Note: the PDK is modified. The flow below ran on ASAP7 with modified .lib files, in which the cells' delays, pin capacitances and power were randomly rescaled. The results are therefore not those of the original ASAP7. The other PDK files (.lef, .gds, wire RC) are unchanged.

## src/rtl/param_mux_rr_if.sv

```systemverilog
// Handshake bundle between N producer channels, the mux and its single consumer.
// Optional out_parity signal is present only when PARAM_MUX_PARITY_EN is defined.
interface param_mux_rr_if #(
  parameter int NUM_CH = 4,
  parameter int WIDTH  = 8
);
  localparam int SEL_W = $clog2(NUM_CH);

  logic                    mode;
  logic [SEL_W-1:0]        sel;
  logic [NUM_CH*WIDTH-1:0] in_data;
  logic [NUM_CH-1:0]       in_valid;
  logic [NUM_CH-1:0]       in_ready;
  logic [WIDTH-1:0]        out_data;
  logic [SEL_W-1:0]        out_ch;
  logic                    out_valid;
  logic                    out_ready;
`ifdef PARAM_MUX_PARITY_EN
  logic                    out_parity;

  modport master (
    output mode, sel, in_data, in_valid, out_ready,
    input  in_ready, out_data, out_ch, out_valid, out_parity
  );

  modport slave (
    input  mode, sel, in_data, in_valid, out_ready,
    output in_ready, out_data, out_ch, out_valid, out_parity
  );
`else
  modport master (
    output mode, sel, in_data, in_valid, out_ready,
    input  in_ready, out_data, out_ch, out_valid
  );

  modport slave (
    input  mode, sel, in_data, in_valid, out_ready,
    output in_ready, out_data, out_ch, out_valid
  );
`endif
endinterface

```

## src/rtl/param_mux_rr.sv

```systemverilog
// Registered N-channel valid/ready mux with manual select or round-robin arbitration.
// Define PARAM_MUX_PARITY_EN to add a registered even-parity bit (out_parity).
module param_mux_rr #(
  parameter int NUM_CH = 4,
  parameter int WIDTH  = 8
) (
  input logic          clk,
  input logic          rst_n,
  param_mux_rr_if.slave bus
);
  localparam int SEL_W = $clog2(NUM_CH);

  logic [SEL_W-1:0]  rr_ptr;
  logic [SEL_W-1:0]  grant_idx;
  logic [SEL_W-1:0]  cand;
  logic              grant_valid;
  logic              can_load;
  logic              fire;
  logic [NUM_CH-1:0] ready_vec;
  logic [WIDTH-1:0]  grant_data;
  logic [WIDTH-1:0]  data_q;
  logic [SEL_W-1:0]  ch_q;
  logic              valid_q;

  // First valid channel at or after rr_ptr wins in auto mode; sel wins in manual mode.
  always_comb begin
    grant_valid = 1'b0;
    grant_idx   = '0;
    cand        = '0;
    if (bus.mode) begin
      for (int i = 0; i < NUM_CH; i++) begin
        cand = SEL_W'((int'(rr_ptr) + i) % NUM_CH);
        if (!grant_valid && bus.in_valid[cand]) begin
          grant_valid = 1'b1;
          grant_idx   = cand;
        end
      end
    end else if (int'(bus.sel) < NUM_CH) begin
      grant_valid = bus.in_valid[bus.sel];
      grant_idx   = bus.sel;
    end
  end

  assign can_load = !valid_q || bus.out_ready;

  always_comb begin
    ready_vec = '0;
    if (rst_n && can_load && grant_valid)
      ready_vec[grant_idx] = 1'b1;
  end

  assign bus.in_ready = ready_vec;
  assign fire         = |(bus.in_valid & ready_vec);
  assign grant_data   = bus.in_data[int'(grant_idx)*WIDTH +: WIDTH];

  // A load on the same edge as a drain simply overwrites, keeping out_valid high.
  always_ff @(posedge clk) begin
    if (!rst_n) begin
      valid_q <= 1'b0;
      data_q  <= '0;
      ch_q    <= '0;
      rr_ptr  <= '0;
    end else if (fire) begin
      valid_q <= 1'b1;
      data_q  <= grant_data;
      ch_q    <= grant_idx;
      if (bus.mode)
        rr_ptr <= (int'(grant_idx) == NUM_CH - 1) ? '0 : grant_idx + 1'b1;
    end else if (valid_q && bus.out_ready) begin
      valid_q <= 1'b0;
    end
  end

  assign bus.out_data  = data_q;
  assign bus.out_ch    = ch_q;
  assign bus.out_valid = valid_q;

`ifdef PARAM_MUX_PARITY_EN
  logic parity_q;

  always_ff @(posedge clk) begin
    if (!rst_n)
      parity_q <= 1'b0;
    else if (fire)
      parity_q <= ^grant_data;
  end

  assign bus.out_parity = parity_q;
`endif
endmodule

```

## src/flat_wrapper.sv

```systemverilog
// flat-port wrapper written by rule: the top's interface ports become plain ports
module param_mux_rr_flat 
#(
  parameter int NUM_CH = 4,
  parameter int WIDTH  = 8
)
  (clk, rst_n, bus_mode, bus_sel, bus_in_data, bus_in_valid, bus_out_ready, bus_in_ready, bus_out_data, bus_out_ch, bus_out_valid);
  param_mux_rr_if #(.NUM_CH(NUM_CH), .WIDTH(WIDTH)) bus_i ();
  input logic clk;
  input logic rst_n;
  input wire logic [$bits(bus_i.mode)-1:0] bus_mode;
  input wire logic [$bits(bus_i.sel)-1:0] bus_sel;
  input wire logic [$bits(bus_i.in_data)-1:0] bus_in_data;
  input wire logic [$bits(bus_i.in_valid)-1:0] bus_in_valid;
  input wire logic [$bits(bus_i.out_ready)-1:0] bus_out_ready;
  output wire logic [$bits(bus_i.in_ready)-1:0] bus_in_ready;
  output wire logic [$bits(bus_i.out_data)-1:0] bus_out_data;
  output wire logic [$bits(bus_i.out_ch)-1:0] bus_out_ch;
  output wire logic [$bits(bus_i.out_valid)-1:0] bus_out_valid;
  assign bus_i.mode = bus_mode;
  assign bus_i.sel = bus_sel;
  assign bus_i.in_data = bus_in_data;
  assign bus_i.in_valid = bus_in_valid;
  assign bus_i.out_ready = bus_out_ready;
  assign bus_in_ready = bus_i.in_ready;
  assign bus_out_data = bus_i.out_data;
  assign bus_out_ch = bus_i.out_ch;
  assign bus_out_valid = bus_i.out_valid;
  param_mux_rr #(.NUM_CH(NUM_CH), .WIDTH(WIDTH)) u_core (.clk(clk), .rst_n(rst_n), .bus(bus_i));
endmodule
```

## config.mk

```make
export PLATFORM = asap7
export DESIGN_NAME = param_mux_rr_flat
export DESIGN_NICKNAME = d
export VERILOG_FILES = /design/src/rtl/param_mux_rr_if.sv /design/src/rtl/param_mux_rr.sv /design/src/flat_wrapper.sv
export SDC_FILE = /design/constraint.sdc
export NUM_CORES = 1
export LEC_CHECK = 0
export CAP_MARGIN = 20
export CELL_PAD_IN_SITES_DETAIL_PLACEMENT = 1
export CELL_PAD_IN_SITES_GLOBAL_PLACEMENT = 2
export CORE_UTILIZATION = 40
export CORNER = TC
export CTS_BUF_LIST = BUFx4_ASAP7_75t_R BUFx8_ASAP7_75t_R
export DETAILED_ROUTE_END_ITERATION = 10
export DONT_BUFFER_PORTS = 1
export PLACE_DENSITY_LB_ADDON = 0.1
export RECOVER_POWER = 50
export SLEW_MARGIN = 20
export SYNTH_ARGS = -nofsm -noshare
export SYNTH_HDL_FRONTEND = slang
export SYNTH_SLANG_ARGS = --single-unit
export TC_NLDM_LIB_FILES = /design/modified/asap7sc7p5t_AO_RVT_TT_nldm_211120.lib /design/modified/asap7sc7p5t_INVBUF_RVT_TT_nldm_220122.lib /design/modified/asap7sc7p5t_OA_RVT_TT_nldm_211120.lib /design/modified/asap7sc7p5t_SIMPLE_RVT_TT_nldm_211120.lib /design/modified/asap7sc7p5t_SEQ_RVT_TT_nldm_220123.lib
```

## constraint.sdc

```tcl
# times in ps, capacitances in fF
create_clock -name clk -period 1250 [get_ports clk]
set_input_delay 250 -clock clk [delete_from_list [all_inputs] [get_ports clk]]
set_output_delay 250 -clock clk [all_outputs]
set_load 2 [all_outputs]
```

## asap7_excerpts/config.mk

```make
# From asap7/config.mk (excerpt)
# The design's config.mk overrides what is set with ?=.
export DONT_USE_CELLS          = *x1p*_ASAP7* *xp*_ASAP7*
export DONT_USE_CELLS          += SDF* ICG*
export IO_PLACER_H             ?= M4
export IO_PLACER_V             ?= M5
export MIN_ROUTING_LAYER       ?= M2
export MIN_CLK_ROUTING_LAYER   ?= M4
export MAX_ROUTING_LAYER       ?= M7
```

## asap7_excerpts/tech.lef

```lef
# From asap7/lef/asap7_tech_1x_201209.lef (excerpt)
LAYER M2
  TYPE ROUTING ;
  DIRECTION HORIZONTAL ;
  WIDTH 0.018 ;
  PITCH 0.045 0.036 ;
END M2
LAYER M3
  TYPE ROUTING ;
  DIRECTION VERTICAL ;
  PITCH 0.036 ;
  WIDTH 0.018 ;
END M3
LAYER M4
  TYPE ROUTING ;
  DIRECTION HORIZONTAL ;
  PITCH 0.048 ;
  WIDTH 0.024 ;
END M4
LAYER M5
  TYPE ROUTING ;
  DIRECTION VERTICAL ;
  PITCH 0.048 ;
  WIDTH 0.024 ;
END M5
LAYER M6
  TYPE ROUTING ;
  DIRECTION HORIZONTAL ;
  PITCH 0.064 ;
  WIDTH 0.032 ;
END M6
LAYER M7
  TYPE ROUTING ;
  DIRECTION VERTICAL ;
  PITCH 0.064 ;
  WIDTH 0.032 ;
  TYPE ROUTING ;
  DIRECTION VERTICAL ;
END M7
# From asap7/lef/asap7sc7p5t_28_R_1x_220121a.lef (excerpt)
SITE asap7sc7p5t
  CLASS CORE ;
  SIZE 0.054 BY 0.270 ;
END asap7sc7p5t
```

## asap7_excerpts/setRC.tcl

```tcl
# From asap7/setRC.tcl (excerpt)
# kohm/um and fF/um, for estimates until the routed wires are extracted.
set_layer_rc -layer M2 -resistance 4.62311E-02 -capacitance 1.84542E-01
set_layer_rc -layer M3 -resistance 3.63251E-02 -capacitance 1.53955E-01
set_layer_rc -layer M4 -resistance 2.03083E-02 -capacitance 1.89434E-01
set_layer_rc -layer M5 -resistance 1.93005E-02 -capacitance 1.71593E-01
set_layer_rc -layer M6 -resistance 1.18619E-02 -capacitance 1.76146E-01
set_layer_rc -layer M7 -resistance 1.25311E-02 -capacitance 1.47030E-01
set_wire_rc -signal -resistance 3.23151E-02 -capacitance 1.73323E-01
set_wire_rc -clock -resistance 5.13971E-02 -capacitance 1.44549E-01
```

## asap7_excerpts/modified/cells.lib

```liberty
/* modified .lib (not the original values) */
/* An excerpt, not the whole library; the values are the modified ones that the flow read. It holds,
   for a selection of cell families, the type with the most total area after synthesis of the first
   run. Some cells of the worst setup path after layout of the first run are included. Some of that
   path's arcs have their delay table, with only the index points near the path's slews and loads.
   Of an arc's conditions, only those that set its delay on the path are kept. The other tables are
   samples, cut to their first index points. Units and nominal conditions, the same in each file,
   are given once. Other cells, attributes and tables are omitted. */
/* /design/modified/asap7sc7p5t_AO_RVT_TT_nldm_211120.lib (modified) */
library (asap7sc7p5t_AO_RVT_TT_nldm_211120) {
  delay_model : table_lookup;
  capacitive_load_unit (1,ff);
  leakage_power_unit : "1pW";
  time_unit : "1ps";
  voltage_unit : "1V";
  input_threshold_pct_fall : 50;
  input_threshold_pct_rise : 50;
  nom_voltage : 0.7;
  output_threshold_pct_fall : 50;
  output_threshold_pct_rise : 50;
  slew_lower_threshold_pct_fall : 10;
  slew_lower_threshold_pct_rise : 10;
  slew_upper_threshold_pct_fall : 90;
  slew_upper_threshold_pct_rise : 90;
  lu_table_template (delay_template_7x7_x1) {
    variable_1 : input_net_transition;
    variable_2 : total_output_net_capacitance;
  }
  power_lut_template (power_template_7x7_x1) {
    variable_1 : input_transition_time;
    variable_2 : total_output_net_capacitance;
  }
  cell (AO21x1_ASAP7_75t_R) {
    area : 0.08748;
    leakage_power () {
      value : 150.453;
    }
    pin (Y) {
      direction : output;
      function : "(A1 * A2) + (B)";
      max_capacitance : 46.08;
      timing () {
        related_pin : "B";
        timing_sense : positive_unate;
        timing_type : combinational;
        when : "(!A1 * A2)";
        cell_fall (delay_template_7x7_x1) {
          index_1 ("20, 40");
          index_2 ("0.72, 1.44");
          values ( \
            "28.5562, 32.0724", \
            "33.5724, 37.2071" \
          );
        }
      }
      internal_power () {
        related_pin : "B";
        when : "(!A1 * !A2)";
        rise_power (power_template_7x7_x1) {
          index_1 ("5, 10, 20");
          index_2 ("0.72, 1.44, 2.88");
          values ( \
            "0.121286, 0.126151, 0.130134", \
            "0.116294, 0.120884, 0.125014", \
            "0.111403, 0.115272, 0.120482" \
          );
        }
      }
    }
    pin (A1) {
      direction : input;
      capacitance : 0.528224;
    }
    pin (A2) {
      direction : input;
      capacitance : 0.541519;
    }
    pin (B) {
      direction : input;
      capacitance : 0.5422;
    }
  }
  cell (AO221x1_ASAP7_75t_R) {
    area : 0.1458;
    pin (Y) {
      direction : output;
      function : "(A1 * A2) + (B1 * B2) + (C)";
      max_capacitance : 46.08;
      timing () {
        related_pin : "A2";
        timing_sense : positive_unate;
        timing_type : combinational;
        when : "(A1 * B1 * !B2 * !C)";
        cell_fall (delay_template_7x7_x1) {
          index_1 ("10, 20");
          index_2 ("11.52, 23.04");
          values ( \
            "80.899, 124.384", \
            "83.4998, 126.994" \
          );
        }
      }
    }
    pin (A1) {
      direction : input;
      capacitance : 0.448314;
    }
    pin (A2) {
      direction : input;
      capacitance : 0.415726;
    }
    pin (B1) {
      direction : input;
      capacitance : 0.491944;
    }
    pin (B2) {
      direction : input;
      capacitance : 0.460706;
    }
    pin (C) {
      direction : input;
      capacitance : 0.457575;
    }
  }
}
/* /design/modified/asap7sc7p5t_INVBUF_RVT_TT_nldm_220122.lib (modified) */
library (asap7sc7p5t_INVBUF_RVT_TT_nldm_211120) {
  lu_table_template (delay_template_7x7_x1) {
    variable_1 : input_net_transition;
    variable_2 : total_output_net_capacitance;
  }
  cell (BUFx6f_ASAP7_75t_R) {
    area : 0.1458;
    leakage_power () {
      value : 327.418;
    }
    pin (Y) {
      direction : output;
      function : "A";
      max_capacitance : 184.32;
      timing () {
        related_pin : "A";
        timing_sense : positive_unate;
        timing_type : combinational;
        cell_rise (delay_template_7x7_x1) {
          index_1 ("5, 10");
          index_2 ("2.88, 5.76");
          values ( \
            "22.9147, 26.6922", \
            "25.615, 29.3848" \
          );
        }
      }
    }
    pin (A) {
      direction : input;
      capacitance : 1.34721;
    }
  }
  cell (INVx1_ASAP7_75t_R) {
    area : 0.04374;
    leakage_power () {
      value : 35.2996;
    }
    pin (Y) {
      direction : output;
      function : "!A";
      max_capacitance : 46.08;
      timing () {
        related_pin : "A";
        timing_sense : negative_unate;
        timing_type : combinational;
        cell_fall (delay_template_7x7_x1) {
          index_1 ("5, 10, 20, 40, 80, 160, 320");
          index_2 ("0.72, 1.44, 2.88");
          values ( \
            "6.78585, 9.48773, 14.7783", \
            "8.71571, 11.4803, 16.7656", \
            "11.4199, 15.113, 20.7939", \
            "14.994, 20.1395, 27.779", \
            "19.614, 26.8012, 37.5122", \
            "25.4459, 35.3, 50.133", \
            "32.3264, 45.7638, 66.2012" \
          );
        }
      }
    }
    pin (A) {
      direction : input;
      capacitance : 0.626127;
    }
  }
}
/* /design/modified/asap7sc7p5t_OA_RVT_TT_nldm_211120.lib (modified) */
library (asap7sc7p5t_OA_RVT_TT_nldm_211120) {
  lu_table_template (delay_template_7x7_x1) {
    variable_1 : input_net_transition;
    variable_2 : total_output_net_capacitance;
  }
  cell (OA21x2_ASAP7_75t_R) {
    area : 0.10206;
    leakage_power () {
      value : 140.479;
    }
    pin (Y) {
      direction : output;
      function : "(A1 * B) + (A2 * B)";
      max_capacitance : 92.16;
      timing () {
        related_pin : "A1";
        timing_sense : positive_unate;
        timing_type : combinational;
        cell_rise (delay_template_7x7_x1) {
          index_1 ("5, 10, 20");
          index_2 ("1.44, 2.88, 5.76");
          values ( \
            "20.6142, 24.2184, 30.4742", \
            "22.1006, 25.7024, 31.9504", \
            "25.3357, 28.8829, 35.1418" \
          );
        }
      }
    }
    pin (A1) {
      direction : input;
      capacitance : 0.610152;
    }
    pin (A2) {
      direction : input;
      capacitance : 0.64338;
    }
    pin (B) {
      direction : input;
      capacitance : 0.629919;
    }
  }
}
/* /design/modified/asap7sc7p5t_SIMPLE_RVT_TT_nldm_211120.lib (modified) */
library (asap7sc7p5t_SIMPLE_RVT_TT_nldm_211120) {
  lu_table_template (delay_template_7x7_x1) {
    variable_1 : input_net_transition;
    variable_2 : total_output_net_capacitance;
  }
  power_lut_template (power_template_7x7_x1) {
    variable_1 : input_transition_time;
    variable_2 : total_output_net_capacitance;
  }
  cell (AND2x2_ASAP7_75t_R) {
    area : 0.08748;
    leakage_power () {
      value : 184.237;
    }
    pin (Y) {
      direction : output;
      function : "(A * B)";
      max_capacitance : 92.16;
      timing () {
        related_pin : "A";
        timing_sense : positive_unate;
        timing_type : combinational;
        cell_fall (delay_template_7x7_x1) {
          index_1 ("20, 40");
          index_2 ("1.44, 2.88");
          values ( \
            "30.5035, 34.2378", \
            "38.4722, 42.314" \
          );
        }
      }
      internal_power () {
        related_pin : "B";
        rise_power (power_template_7x7_x1) {
          index_1 ("5, 10");
          index_2 ("1.44, 2.88, 5.76");
          values ( \
            "0.231128, 0.241592, 0.252306", \
            "0.226664, 0.237013, 0.247973" \
          );
        }
      }
    }
    pin (A) {
      direction : input;
      capacitance : 0.608991;
    }
    pin (B) {
      direction : input;
      capacitance : 0.663166;
    }
  }
  cell (NAND3x2_ASAP7_75t_R) {
    area : 0.2916;
    leakage_power () {
      value : 276.086;
    }
    pin (Y) {
      direction : output;
      function : "(!A) + (!B) + (!C)";
      max_capacitance : 92.16;
      timing () {
        related_pin : "B";
        timing_sense : negative_unate;
        timing_type : combinational;
        cell_rise (delay_template_7x7_x1) {
          index_1 ("40, 80, 160");
          index_2 ("11.52, 23.04, 46.08");
          values ( \
            "58.3616, 87.6879, 146.159", \
            "77.3382, 107.027, 164.564", \
            "106.145, 143.82, 203.46" \
          );
        }
      }
    }
    pin (A) {
      direction : input;
      capacitance : 3.25192;
    }
    pin (B) {
      direction : input;
      capacitance : 3.17878;
    }
    pin (C) {
      direction : input;
      capacitance : 2.93314;
    }
  }
  cell (NOR2x1_ASAP7_75t_R) {
    area : 0.08748;
    leakage_power () {
      value : 106.682;
    }
    pin (Y) {
      direction : output;
      function : "(!A * !B)";
      max_capacitance : 46.08;
      timing () {
        related_pin : "A";
        timing_sense : negative_unate;
        timing_type : combinational;
        cell_rise (delay_template_7x7_x1) {
          index_1 ("5, 10, 20");
          index_2 ("0.72, 1.44");
          values ( \
            "9.8759, 12.8614", \
            "11.4759, 14.4849", \
            "14.0162, 17.3645" \
          );
        }
      }
    }
    pin (A) {
      direction : input;
      capacitance : 0.971319;
    }
    pin (B) {
      direction : input;
      capacitance : 0.986665;
    }
  }
  cell (OR4x1_ASAP7_75t_R) {
    area : 0.10206;
    leakage_power () {
      value : 98.5979;
    }
    pin (Y) {
      direction : output;
      function : "(A) + (B) + (C) + (D)";
      max_capacitance : 46.08;
      timing () {
        related_pin : "A";
        timing_sense : positive_unate;
        timing_type : combinational;
        cell_rise (delay_template_7x7_x1) {
          index_1 ("5, 10, 20");
          index_2 ("0.72, 1.44");
          values ( \
            "16.8706, 20.7028", \
            "18.9892, 22.8032", \
            "22.6329, 26.4491" \
          );
        }
      }
    }
    pin (A) {
      direction : input;
      capacitance : 0.596175;
    }
    pin (B) {
      direction : input;
      capacitance : 0.551855;
    }
    pin (C) {
      direction : input;
      capacitance : 0.547777;
    }
    pin (D) {
      direction : input;
      capacitance : 0.567232;
    }
  }
  cell (XNOR2x2_ASAP7_75t_R) {
    area : 0.16038;
    leakage_power () {
      value : 253.095;
    }
    pin (Y) {
      direction : output;
      function : "(A * B) + (!A * !B)";
      max_capacitance : 92.16;
      timing () {
        related_pin : "A";
        timing_sense : positive_unate;
        timing_type : combinational;
        when : "B";
        cell_rise (delay_template_7x7_x1) {
          index_1 ("5, 10");
          index_2 ("1.44, 2.88, 5.76");
          values ( \
            "19.2159, 22.4589, 28.0281", \
            "20.2291, 23.4716, 29.0419" \
          );
        }
      }
    }
    pin (A) {
      direction : input;
      capacitance : 1.08937;
    }
    pin (B) {
      direction : input;
      capacitance : 1.05319;
    }
  }
}
/* /design/modified/asap7sc7p5t_SEQ_RVT_TT_nldm_220123.lib (modified) */
library (asap7sc7p5t_SEQ_RVT_TT_nldm_220123) {
  lu_table_template (delay_template_7x7) {
    variable_1 : input_net_transition;
    variable_2 : total_output_net_capacitance;
  }
  power_lut_template (passive_power_template_7x1) {
    variable_1 : input_transition_time;
  }
  cell (DFFHQNx1_ASAP7_75t_R) {
    area : 0.2916;
    leakage_power () {
      value : 282.577;
    }
    pin (QN) {
      direction : output;
      function : "IQN";
      max_capacitance : 46.08;
      timing () {
        related_pin : "CLK";
        timing_sense : non_unate;
        timing_type : rising_edge;
        cell_rise (delay_template_7x7) {
          index_1 ("5, 10");
          index_2 ("0.72, 1.44, 2.88");
          values ( \
            "62.3578, 68.8388, 79.3942", \
            "64.653, 71.1413, 81.699" \
          );
        }
      }
    }
    pin (CLK) {
      direction : input;
      capacitance : 0.43201;
      internal_power () {
        when : "(!D * !QN)";
        fall_power (passive_power_template_7x1) {
          index_1 ("5, 10");
          values ( \
            "0.585314, 0.581813" \
          );
        }
      }
    }
    pin (D) {
      direction : input;
      capacitance : 0.508528;
    }
    ff (IQN,IQNN) {
      clocked_on : "CLK";
      next_state : "!D";
    }
  }
}
```

Results with the modified .lib:
======== Word level (Yosys, flattened, before mapping) ========
Index checks and enable logic that the tools add are counted.
word-level totals
  register bits ........................... 13
  bits of input ports ..................... 42
cells by class
  add/subtract/negate cells ............... 4
  order comparisons ....................... 7
  equality and inequality tests ........... 1
  shifts and indexed selects .............. 1
  mux-type cells .......................... 29
  bitwise operators ....................... 1
  reductions and logical operators ........ 15
operators by type and width
  kind                                                                number
  indexed part select 32 x 6 -> 8 bit                                 1
  less-than comparator 2 x 3 -> 1 bit (second input constant)         6
  2-to-1 mux 1 bit                                                    16
  2-to-1 mux 2 bit                                                    6
  binary-select mux 1 bit (select 2 bit)                              5
  logical AND 1 bit                                                   7
  adder 2 x 1 -> 2 bit (second input constant)                        2
  adder 2 bit (second input constant)                                 2
  bitwise AND 4 bit                                                   1
  zero test 1 bit                                                     4
  2-to-1 mux 4 bit                                                    1
  OR reduction 4 bit                                                  1
  demux 1 bit (select 2 bit)                                          1
  == test 2 x 1 -> 1 bit (second input constant)                      1
  greater-or-equal comparator 2 x 1 -> 1 bit (second input constant)  1
  AND reduction 2 bit                                                 1
  nonzero test 2 bit                                                  1
  logical OR 1 bit                                                    1

======== Logic depth before layout (Yosys ltp) ========
Gate-level depths: netlist of the first run.
  word-level depth ........................ 24
  depth in mapped cells ................... 8
  depth with buffers taken out ............ 6

======== Worst setup path after synthesis of the first run ========
No wires, ideal clock.
  path type ............................... input -> output
  start point ............................. input port bus_in_valid[1]
  end point ............................... output port bus_in_ready[0]
  arrival time ............................ 484.2 ps
  data required time ...................... 1,000.0 ps
  setup slack ............................. 515.8 ps
  cell stages on the path ................. 8
  path through ............................ INVx1 > AO21x1 > AO221x1 > BUFx6f > NAND3x2 > BUFx6f > INVx1 > AND2x2
between the ends
  word-level cells in the longest chain between the ends .. 21
  elaborated cells on any way between the ends .. 36
RTL lines
  item                                                                                                                     line                text
  start: declaration                                                                                                       flat_wrapper.sv:14  input wire logic [$bits(bus_i.in_valid)-1:0] bus_in_valid;
  binary-select mux 1 bit (select 2 bit)                                                                                   param_mux_rr.sv:33  if (!grant_valid && bus.in_valid[cand]) begin
  2-to-1 mux 1 bit (not written as such)                                                                                   param_mux_rr.sv:33
  2-to-1 mux 1 bit                                                                                                         param_mux_rr.sv:33
  2-to-1 mux 1 bit                                                                                                         param_mux_rr.sv:30  if (bus.mode) begin
  zero test 1 bit                                                                                                          param_mux_rr.sv:33
  logical AND 1 bit                                                                                                        param_mux_rr.sv:33
  2-to-1 mux 1 bit                                                                                                         param_mux_rr.sv:33
  2-to-1 mux 1 bit                                                                                                         param_mux_rr.sv:30
  [5 not listed]                                                                                                           --
  logical AND 1 bit                                                                                                        param_mux_rr.sv:33
  2-to-1 mux 2 bit                                                                                                         param_mux_rr.sv:33
  2-to-1 mux 2 bit                                                                                                         param_mux_rr.sv:30
  less-than comparator 2 x 3 -> 1 bit (not written as such) or greater-or-equal comparator 2 x 1 -> 1 bit (tied branches)  param_mux_rr.sv:49  ready_vec[grant_idx] = 1'b1;
  logical AND 1 bit (not written as such)                                                                                  param_mux_rr.sv:49
  2-to-1 mux 1 bit (not written as such)                                                                                   param_mux_rr.sv:49
  demux 1 bit (select 2 bit)                                                                                               param_mux_rr.sv:49
  2-to-1 mux 4 bit *                                                                                                       param_mux_rr.sv:48  if (rst_n && can_load && grant_valid)
  end: declaration                                                                                                         flat_wrapper.sv:16  output wire logic [$bits(bus_i.in_ready)-1:0] bus_in_ready;
Every way passes the cells marked *; elsewhere a longest branch is shown, timed or not. The select of a mux whose other input is x is not followed.

======== Final worst setup path of the first run ========
Same ends and word-level chain as after synthesis.

======== Cells and area after synthesis of the first run, for the excerpt's cell types ========
instances and area
  library cell                   number  area (um^2)
  DFFHQNx1                       13      3.791
  AO21x1                         22      1.925
  AND2x2                         13      1.137
  BUFx6f                         7       1.021
  INVx1                          19      0.831
  OA21x2                         7       0.714
  NOR2x1                         4       0.350
  NAND3x2                        1       0.292
  OR4x1                          2       0.204
  XNOR2x2                        1       0.160
  AO221x1                        1       0.146
  types not in the excerpt (16)  56      6.196
  all cells                      146     16.767

======== Cell delays on the worst setup path of the routed design of the first run ========
Extracted parasitics: loads include the wires, and delays are computed at the effective capacitance, not at the whole load.
launch
  path type ............................... input -> output
  input arrival ........................... 250.0 ps
arc by arc
  library cell  timing arc  edges         wire delay to the input (ps)  input slew (ps)  output load (fF)  cell delay (ps)  output arrival (ps)
  INVx1         A to Y      rise to fall  0.3                           0.9              2.37              11.2             261.5
  AO21x1        B to Y      fall to fall  0.1                           20.6             1.29              31.5             293.1
  AO221x1       A2 to Y     fall to fall  0.1                           16.4             15.84             98.0             391.1
  NAND3x2       B to Y      fall to rise  0.9                           137.7            15.14             108.0            500.1
  INVx1         A to Y      rise to fall  3.8                           132.8            1.31              30.7             534.6
  AND2x2        A to Y      fall to fall  0.1                           37.6             2.19              39.4             574.1
at the end point
  arrival time ............................ 574.3 ps
  data required time ...................... 1,000.0 ps
  setup slack ............................. 425.7 ps

Results with the modified .lib:
==> run_results.csv, run 1 <==
group,metric,value,unit
power_and_ir_drop,powerDensity,2439,nW/µm²
sta,tightest_slew,178.2,ps
clock_network,htree_num_levels,1,
detailed_routing,ant_nets,0,
clock_network,post_cts_resized,0,
flow_run,drv_cap,0,
power_and_ir_drop,p_switching,0.01213,mW
power_and_ir_drop,max-vdd-ir-drop,0.6032,mV
detailed_routing,vias,1352,
synthesis,synthMostInstantiatedCell,"AO21x1",
setup_path,crit_fanout,21,
synthesis,netlist_instances,146,
setup_path,rr_startpoint,"u_core.rr_ptr[1]",
die,coreArea,39.91,µm²
die,boundaryPins,57,
setup_path,start_kind,"input port",
finish,num_antenna_cells,0,
sta,slew_viol_final,0,
sta,fin_setup_tns,0,ps
setup_path,critPathRequiredTime,1000,ps
hold_path,holdCritStartpoint,"u_core.bus.out_ch[1]",
global_routing,grt_pass1_wl,629,µm
power_and_ir_drop,power.leakage,14.85,nW
synthesis,syn-cell-area,16.77,µm²
setup_path,end_kind,"output pin",
synthesis,ys_warn_count,1,
finish,syn_to_final_growth,3.826,%
place,post-place-ws,426.5,ps
detailed_routing,drt-wirelength-per-cell,2.234,µm
synthesis,async_flop_share,0,
clock_network,clock_path_buffers,2,
clock_network,clock-sinks,13,
setup_path,crit_type,"input port to output pin",
power_and_ir_drop,p_int,0.03031,mW
die,fp.dieH,8.474,µm
detailed_routing,drc,0,
clock_network,postCtsSetupBuffers,0,
clock_network,clk_latency,79,ps
die,rows,23,
detailed_routing,drt-m2-wl,166,µm
global_routing,grt_usage,0.07242,
die,initial_core_util,0.4202,
global_routing,grt_overflow,0,
sta,slew_headroom,0.4430,
synthesis,ys_ff_latch,13,
setup_path,cp-startpoint,"bus_in_valid[1]",
synthesis,synth_commonest_cells,"AO21x1, INVx1, AND2x2, AND3x1, DFFHQNx1",
sta,hold_viol,0,
global_routing,grt_pass1_vias,1298,
detailed_routing,drtIter0Drc,19,
sta,fin_crit,824.3,ps
sta,clock_skew,2.675,ps
finish,finalNetCount,185,
power_and_ir_drop,clockPowerShare,0.269,
synthesis,syn_nets,188,
clock_network,cts_tree,"built",
global_routing,grt_max_degree,22,
clock_network,clk_pin_slew_worst_paths,26,ps
die,dieArea,71.81,µm²
sta,timing.fmax,1213,MHz
power_and_ir_drop,swShare,0.2857,
sta,post-route-period-util,0.6595,
status,status,"finished, final reports clean",
die,die_w,8.474,µm
clock_network,cts_hold_buf,0,
synthesis,yosysUniqueCellTypes,27,
clock_network,cts_buffers,3,
detailed_routing,m4WireLength,62,µm
detailed_routing,dr_wl_m3,155,µm
synthesis,synth_top_cell_area_share,0.2261,
synthesis,synth_top_cell_by_area,"DFFHQNx1",
setup_path,arrival,574,ps
place,portBuffers,0,
sta,fin_ws,425.7,ps
detailed_routing,via_per_inst,7.191,
synthesis,ys_top_cells_by_area,"DFFHQNx1, AO21x1, AO221x2",
hold_path,hold_class,"flop to flop",
synthesis,synthFlopType,"DFFHQNx1",
finish,drive_above_1_share,0.3310,
synthesis,synth-seq-area-share,0.2261,
detailed_routing,wl,420,µm
synthesis,synth_area_per_cell,0.1148,µm²
place,place.gp.congestion,0.5219,
detailed_routing,first_pass_iters,2,
sta,finalSetupViolCount,0,
clock_network,root_buffer,"BUFx4",
place,hpwl,336.6,µm
sta,rsz0062_at_grt,"false",
power_and_ir_drop,combPwrFrac,0.364,
power_and_ir_drop,p_seq_frac,0.367,
-- worst paths after layout --
| kind | end | slack (ps) | depth (start not counted) |
|---|---|---|---|
| worst min register to register | u_core.bus.out_ch[1] | 77 | 1 |
| worst max register to register | u_core.bus.out_data[2] | 780 | 6 |
| worst min-delay path | u_core.bus.out_ch[1] | 77 | 1 |
| worst max-delay path | bus_in_ready[0] | 426 | 6 |
-- power groups by stage --
stage / clock network, mW / logic [mW] / registers (mW)
floorplan: 0 / 0.0159 / 0.0161
global placement: 0 / 0.0154 / 0.0161
detailed placement: 0 / 0.0156 / 0.0161
CTS: 0.0115 / 0.0156 / 0.0156
global route: 0.0118 / 0.0162 / 0.0157
finish: 0.0114 / 0.0154 / 0.0156
-- metal layers --
layer  GRT usage  part of all wire  vias up
M1             -                 -      525
M2        0.1644              0.40      698
M3        0.1144              0.37      103
M4       0.03693              0.15       26
M5       0.04563             0.083        0
M6             0                 0        0
M7             0                 0        -
-- sequential cells by signal (all words and copies together), names as in the netlist --
register,cells
u_core.bus.out_data,8
u_core.bus.out_ch,2
u_core.rr_ptr,2
u_core.bus.out_valid,1
-- critical path: stages --
cell     delay (ps)
INVx1            11
AO21x1           31
AO221x1          98
NAND3x2         108
INVx1            31
AND2x2           39
-- through the flow --
| stage | utilization | cells | cell area, µm² | hold WS, ps | power (mW) |
|---|---|---|---|---|---|
| after floorplan | - | 146 | 16.77 | 73.88 | 0.03193 |
| after global placement | 0.4264 | 184 | 17.01 | 76.58 | 0.03152 |
| after detailed placement | 0.4264 | 184 | 17.01 | 77.18 | 0.03170 |
| after CTS | 0.4366 | 188 | 17.42 | 77.51 | 0.04272 |
| after global routing | 0.4362 | 188 | 17.41 | 81.70 | 0.04372 |
| final | 0.4362 | 188 | 17.41 | 76.68 | 0.04246 |
-- cell type report --
type / instances / area (µm²)
clock buffers: 4 / 0.4082
multi-input cells: 103 / 10.88
flip-flops and latches: 13 / 3.791
well taps: 46 / 1.341
fillers: 273 / 22.50
inverters: 22 / 0.9914
-- layout by cell type (no fill, tap or decap) --
cell	count
DFFHQNx1	13
NAND2x2	1
AO32x1	2
OR4x1	2
AO221x2	8
NAND3x2	1
AOI211x1	1
OA21x2	7
XNOR2x2	1
INVx1	20
AND3x1	13
NOR2x1	4
AND4x2	6
OAI21x1	3
OR2x2	1
AO221x1	1
OA211x2	2
AND2x2	13
OR4x2	1
AOI221x1	1
NAND2x1	2
OR3x1	1
AND4x1	10
AO21x1	22
INVx2	2
BUFx4	4
-- logic make-up (layout without fill, tap and decap cells) --
logic type                count (synthesis)  count (layout)  share of synthesized area
and+or+nand+nor                          55              55                     0.3252
DFF                                      13              13                     0.2261
buffers and inverters                    30              26                     0.1252
xor gates and xnor gates                  1               1                   0.009565
AOI/OAI and AO/OA                        47              47                     0.3139
Note: power is estimated with default switching activity, not from simulation.
==> run 2: changes to the inputs <==
CORE_UTILIZATION = 33   (was 40)
clock period = 680 ps   (was 1250 ps; I/O delays follow)
Results with the modified .lib:
==> run_results.csv, run 2 (synthesis results as in run 1) <==
group,metric,value,unit
detailed_routing,first_pass_iters,3,
place,portBuffers,0,
flow_run,drv_cap,0,
setup_path,start_kind,"flop",
sta,hold_viol,0,
detailed_routing,routed.top_layer,"M5",
power_and_ir_drop,max-vdd-ir-drop,0.5959,mV
setup_path,end_kind,"output pin",
clock_network,cts_buffers,3,
sta,fin_setup_tns,0,ps
hold_path,hold_class,"input port to flop",
detailed_routing,drc,0,
power_and_ir_drop,fin_total_pwr,0.07833,mW
finish,stdcell_area,17.66,µm²
detailed_routing,drt-wirelength-per-cell,2.287,µm
die,rows,26,
clock_network,root_buffer,"BUFx4",
place,place_area,17.28,µm²
status,status,"finished, final reports clean",
clock_network,postCtsSetupBuffers,0,
die,coreArea,49.66,µm²
setup_path,crit_fanout,21,
sta,slew_viol_final,0,
clock_network,clock-sinks,13,
detailed_routing,ant_nets,0,
finish,syn_to_final_growth,5.304,%
sta,post-route-period-util,0.9108,
sta,whs,47.49,ps
die,boundaryPins,57,
detailed_routing,via_per_inst,7.036,
detailed_routing,drt-m2-wl,196,µm
die,initial_core_util,0.3376,
finish,num_antenna_cells,0,
clock_network,clk_pin_slew_worst_paths,26,ps
detailed_routing,dr_wl_m3,166,µm
clock_network,cts_hold_buf,0,
finish,largest_register_ffs,8,
global_routing,grt_pass1_vias,1323,
setup_path,crit_type,"flop to output pin",
setup_path,arrival,483,ps
setup_path,critPathRequiredTime,544,ps
finish,final_common_cell,"AO21x1",
sta,timing.fmax,1615,MHz
sta,slew_headroom,0.5196,
sta,finalSetupViolCount,0,
finish,finalNetCount,186,
global_routing,grt_pass1_wl,703,µm
finish,instances_no_fill,195,
clock_network,post_cts_resized,0,
clock_network,clock_path_buffers,2,
clock_network,cts_tree,"built",
sta,fin_crit,619.4,ps
place,place.gp.congestion,0.5161,
clock_network,clk_latency,78,ps
global_routing,grt_overflow,0,
detailed_routing,drtIter0Drc,32,
detailed_routing,vias,1372,
global_routing,grt_usage,0.06502,
detailed_routing,wl,446,µm
die,dieArea,83.32,µm²
power_and_ir_drop,power.leakage,14.97,nW
die,die_w,9.128,µm
finish,layout.cells.most_common_list,"AO21x1, INVx1, AND2x2, AND3x1, DFFHQNx1",
global_routing,grt_max_degree,22,
sta,rsz0062_at_grt,"false",
sta,clock_skew,2.035,ps
detailed_routing,m4WireLength,61,µm
power_and_ir_drop,powerDensity,4436,nW/µm²
sta,tightest_slew,153.7,ps
place,hpwl,347.3,µm
finish,drive_above_1_share,0.3287,
place,place_inst,191,
clock_network,htree_num_levels,1,
die,fp.dieH,9.128,µm
-- run 2: final cells by class --
cell class                      count  area [µm²]
Fill cell                         309       32.00
Multi-Input combinational cell    103       10.88
Sequential cell                    13       3.791
Tap cell                           52       1.516
Inverter                           22      0.9769
Clock buffer                        4      0.4082
Timing Repair Buffer                1     0.08748
-- run 2: critical path: stages, from the launching register on --
cell,delay [ps]
DFFHQNx1,94
INVx1,38
AO32x1,48
OAI21x1,74
NAND3x2,75
INVx1,36
AND2x2,35
-- run 2: per-layer routing --
layer	track usage	vias up
M7	0	-
M6	0	0
M5	0.02302	0
M4	0.03257	25
M3	0.1034	106
M2	0.1620	714
M1	-	527
-- run 2: through the flow --
stage,util,setup WS (ps)
2_1_floorplan,-,173.8
3_3_place_gp,0.3479,126.3
3_5_place_dp,0.3479,120.5
4_1_cts,0.3561,56.29
5_1_grt,0.3555,34.55
6_report,0.3555,60.63
-- run 2: power breakdown --
| group | leakage, nW | internal, mW | switching (mW) |
|---|---|---|---|
| sequential | 3.61 | 0.0274 | 0.00123 |
| clock | 0.382 | 0.0138 | 0.00728 |
| combinational | 11.0 | 0.0146 | 0.0140 |
-- run 2: path summary, 6_finish.rpt --
path	endpoint	startpoint	slack, ps	cells after the start
setup / recovery	bus_in_ready[2]	u_core.rr_ptr[1]	61	6
hold / removal	u_core.bus.out_valid	rst_n	47	1
setup reg to reg	u_core.bus.out_data[1]	u_core.rr_ptr[0]	247	7
hold reg to reg	u_core.bus.out_ch[1]	u_core.bus.out_ch[1]	79	1
==> run 3: changes to the inputs <==
CORE_UTILIZATION = 28   (was 33)
CTS_BUF_LIST = unset   (was BUFx4_ASAP7_75t_R BUFx8_ASAP7_75t_R)
Results with the modified .lib:
==> run_results.csv, run 3 (synthesis results as in run 1) <==
group,metric,value,unit
power_and_ir_drop,power.leakage,14.81,nW
sta,post-route-period-util,0.8954,
die,initial_core_util,0.2892,
power_and_ir_drop,fin_total_pwr,0.07202,mW
sta,fin_setup_tns,0,ps
die,boundaryPins,57,
detailed_routing,wl,455,µm
detailed_routing,via_per_inst,6.668,
clock_network,clock-sinks,13,
finish,finalNetCount,186,
die,dieArea,94.83,µm²
finish,instances_no_fill,199,
power_and_ir_drop,p_switching,0.02229,mW
sta,rsz0062_at_grt,"false",
finish,final_common_cell,"AO21x1",
finish,n_fill_cell,347,
die,die_w,9.738,µm
clock_network,htree_num_levels,1,
detailed_routing,ant_nets,0,
hold_path,hold_class,"input port to flop",
die,rows,28,
power_and_ir_drop,max-vdd-ir-drop,0.4687,mV
finish,drive_above_1_share,0.3287,
finish,num_antenna_cells,0,
status,status,"finished, final reports clean",
flow_run,drv_cap,0,
finish,multiInputGateArea,10.88,µm²
sta,slew_headroom,0.5353,
detailed_routing,vias,1327,
place,hpwl,368.7,µm
place,place_inst,195,
global_routing,grt_max_degree,22,
finish,largest_register_ffs,8,
sta,timing.fmax,1642,MHz
power_and_ir_drop,clockPowerShare,0.205,
sta,slew_viol_final,0,
setup_path,end_kind,"output pin",
detailed_routing,drc,0,
place,portBuffers,0,
global_routing,grt_overflow,0,
sta,finalSetupViolCount,0,
global_routing,grt_pass1_vias,1336,
setup_path,crit_type,"flop to output pin",
global_routing,grt_pass1_wl,695,µm
power_and_ir_drop,p_seq_frac,0.397,
setup_path,crit_fanout,21,
finish,register_area,3.791,µm²
clock_network,cts_tree,"built",
power_and_ir_drop,swShare,0.3095,
detailed_routing,drt-wirelength-per-cell,2.286,µm
sta,hold_viol,0,
global_routing,grt_usage,0.05830,
clock_network,clk_pin_slew_worst_paths,36,ps
finish,layout.cells.most_common_list,"AO21x1, INVx1, AND2x2, AND3x1, DFFHQNx1",
clock_network,clk_latency,67,ps
finish,final_util,0.3046,
die,coreArea,57.97,µm²
detailed_routing,drtIter0Drc,31,
finish,syn_to_final_growth,5.304,%
clock_network,root_buffer,"BUFx2",
sta,fin_crit,608.9,ps
power_and_ir_drop,combPwrFrac,0.398,
power_and_ir_drop,p_int,0.04971,mW
setup_path,critPathRequiredTime,544,ps
detailed_routing,first_pass_iters,3,
power_and_ir_drop,powerDensity,4079,nW/µm²
clock_network,cts_hold_buf,0,
sta,clock_skew,4.037,ps
place,place.gp.congestion,0.5095,
clock_network,postCtsSetupBuffers,0,
sta,tightest_slew,148.7,ps
clock_network,clock_path_buffers,2,
clock_network,post_cts_resized,0,
clock_network,cts_buffers,3,
setup_path,start_kind,"flop",
die,fp.dieH,9.738,µm
setup_path,arrival,473,ps
[run 3: changes by cell type in the layout (fill, tap and decap cells not counted)]
cell,previous run,this run
BUFx4,4,0
BUFx2,0,4
[run 3: metal layers]
| layer | up-vias | GRT usage | wire [µm] |
|---|---|---|---|
| M1 | 527 | - | - |
| M2 | 683 | 0.1430 | 209 |
| M3 | 87 | 0.09256 | 164 |
| M4 | 30 | 0.02278 | 47 |
| M5 | 0 | 0.02946 | 33 |
| M6 | 0 | 0 | 0 |
| M7 | - | 0 | 0 |
[run 3: worst paths after layout]
path,from,end,slack (ps),depth (start not counted)
setup / recovery,u_core.rr_ptr[1],bus_in_ready[0],71,6
hold reg to reg,u_core.bus.out_ch[1],u_core.bus.out_ch[1],77,1
hold / removal,rst_n,u_core.bus.out_ch[0],55,1
setup reg to reg,u_core.rr_ptr[0],u_core.bus.out_data[4],245,7
[run 3: power groups by stage]
stage	sequential, mW	clock (mW)	combinational [mW]
after floorplan	0.0295	0	0.0292
after global placement	0.0297	0	0.0288
after detailed placement	0.0297	0	0.0289
after CTS	0.0286	0.0153	0.0289
after global routing	0.0287	0.0160	0.0301
final	0.0286	0.0148	0.0286
[run 3: stage by stage]
step / hold WS, ps / worst slack, ps / instance area (µm²)
3_5_place_dp: 77.77 / 125.5 / 17.39
4_1_cts: 51.40 / 64.93 / 17.69
6_report: 54.72 / 71.12 / 17.66
2_1_floorplan: 73.88 / 173.8 / 16.77
3_3_place_gp: 77.52 / 127.8 / 17.39
5_1_grt: 47.73 / 41.24 / 17.66
[run 3: layout make-up]
cell class	count	area share
clock buffers	4	0.01652
multi-input cells	103	0.6160
well taps	56	0.09249
repair buffers	1	0.004955
inverters	22	0.05533
flip-flops and latches	13	0.2147
[run 3: critical path, stage by stage (launching register included)]
cell	delay, ps
DFFHQNx1	99
INVx1	39
AO32x1	48
OAI21x1	72
NAND3x2	76
INVx1	34
AND2x2	35
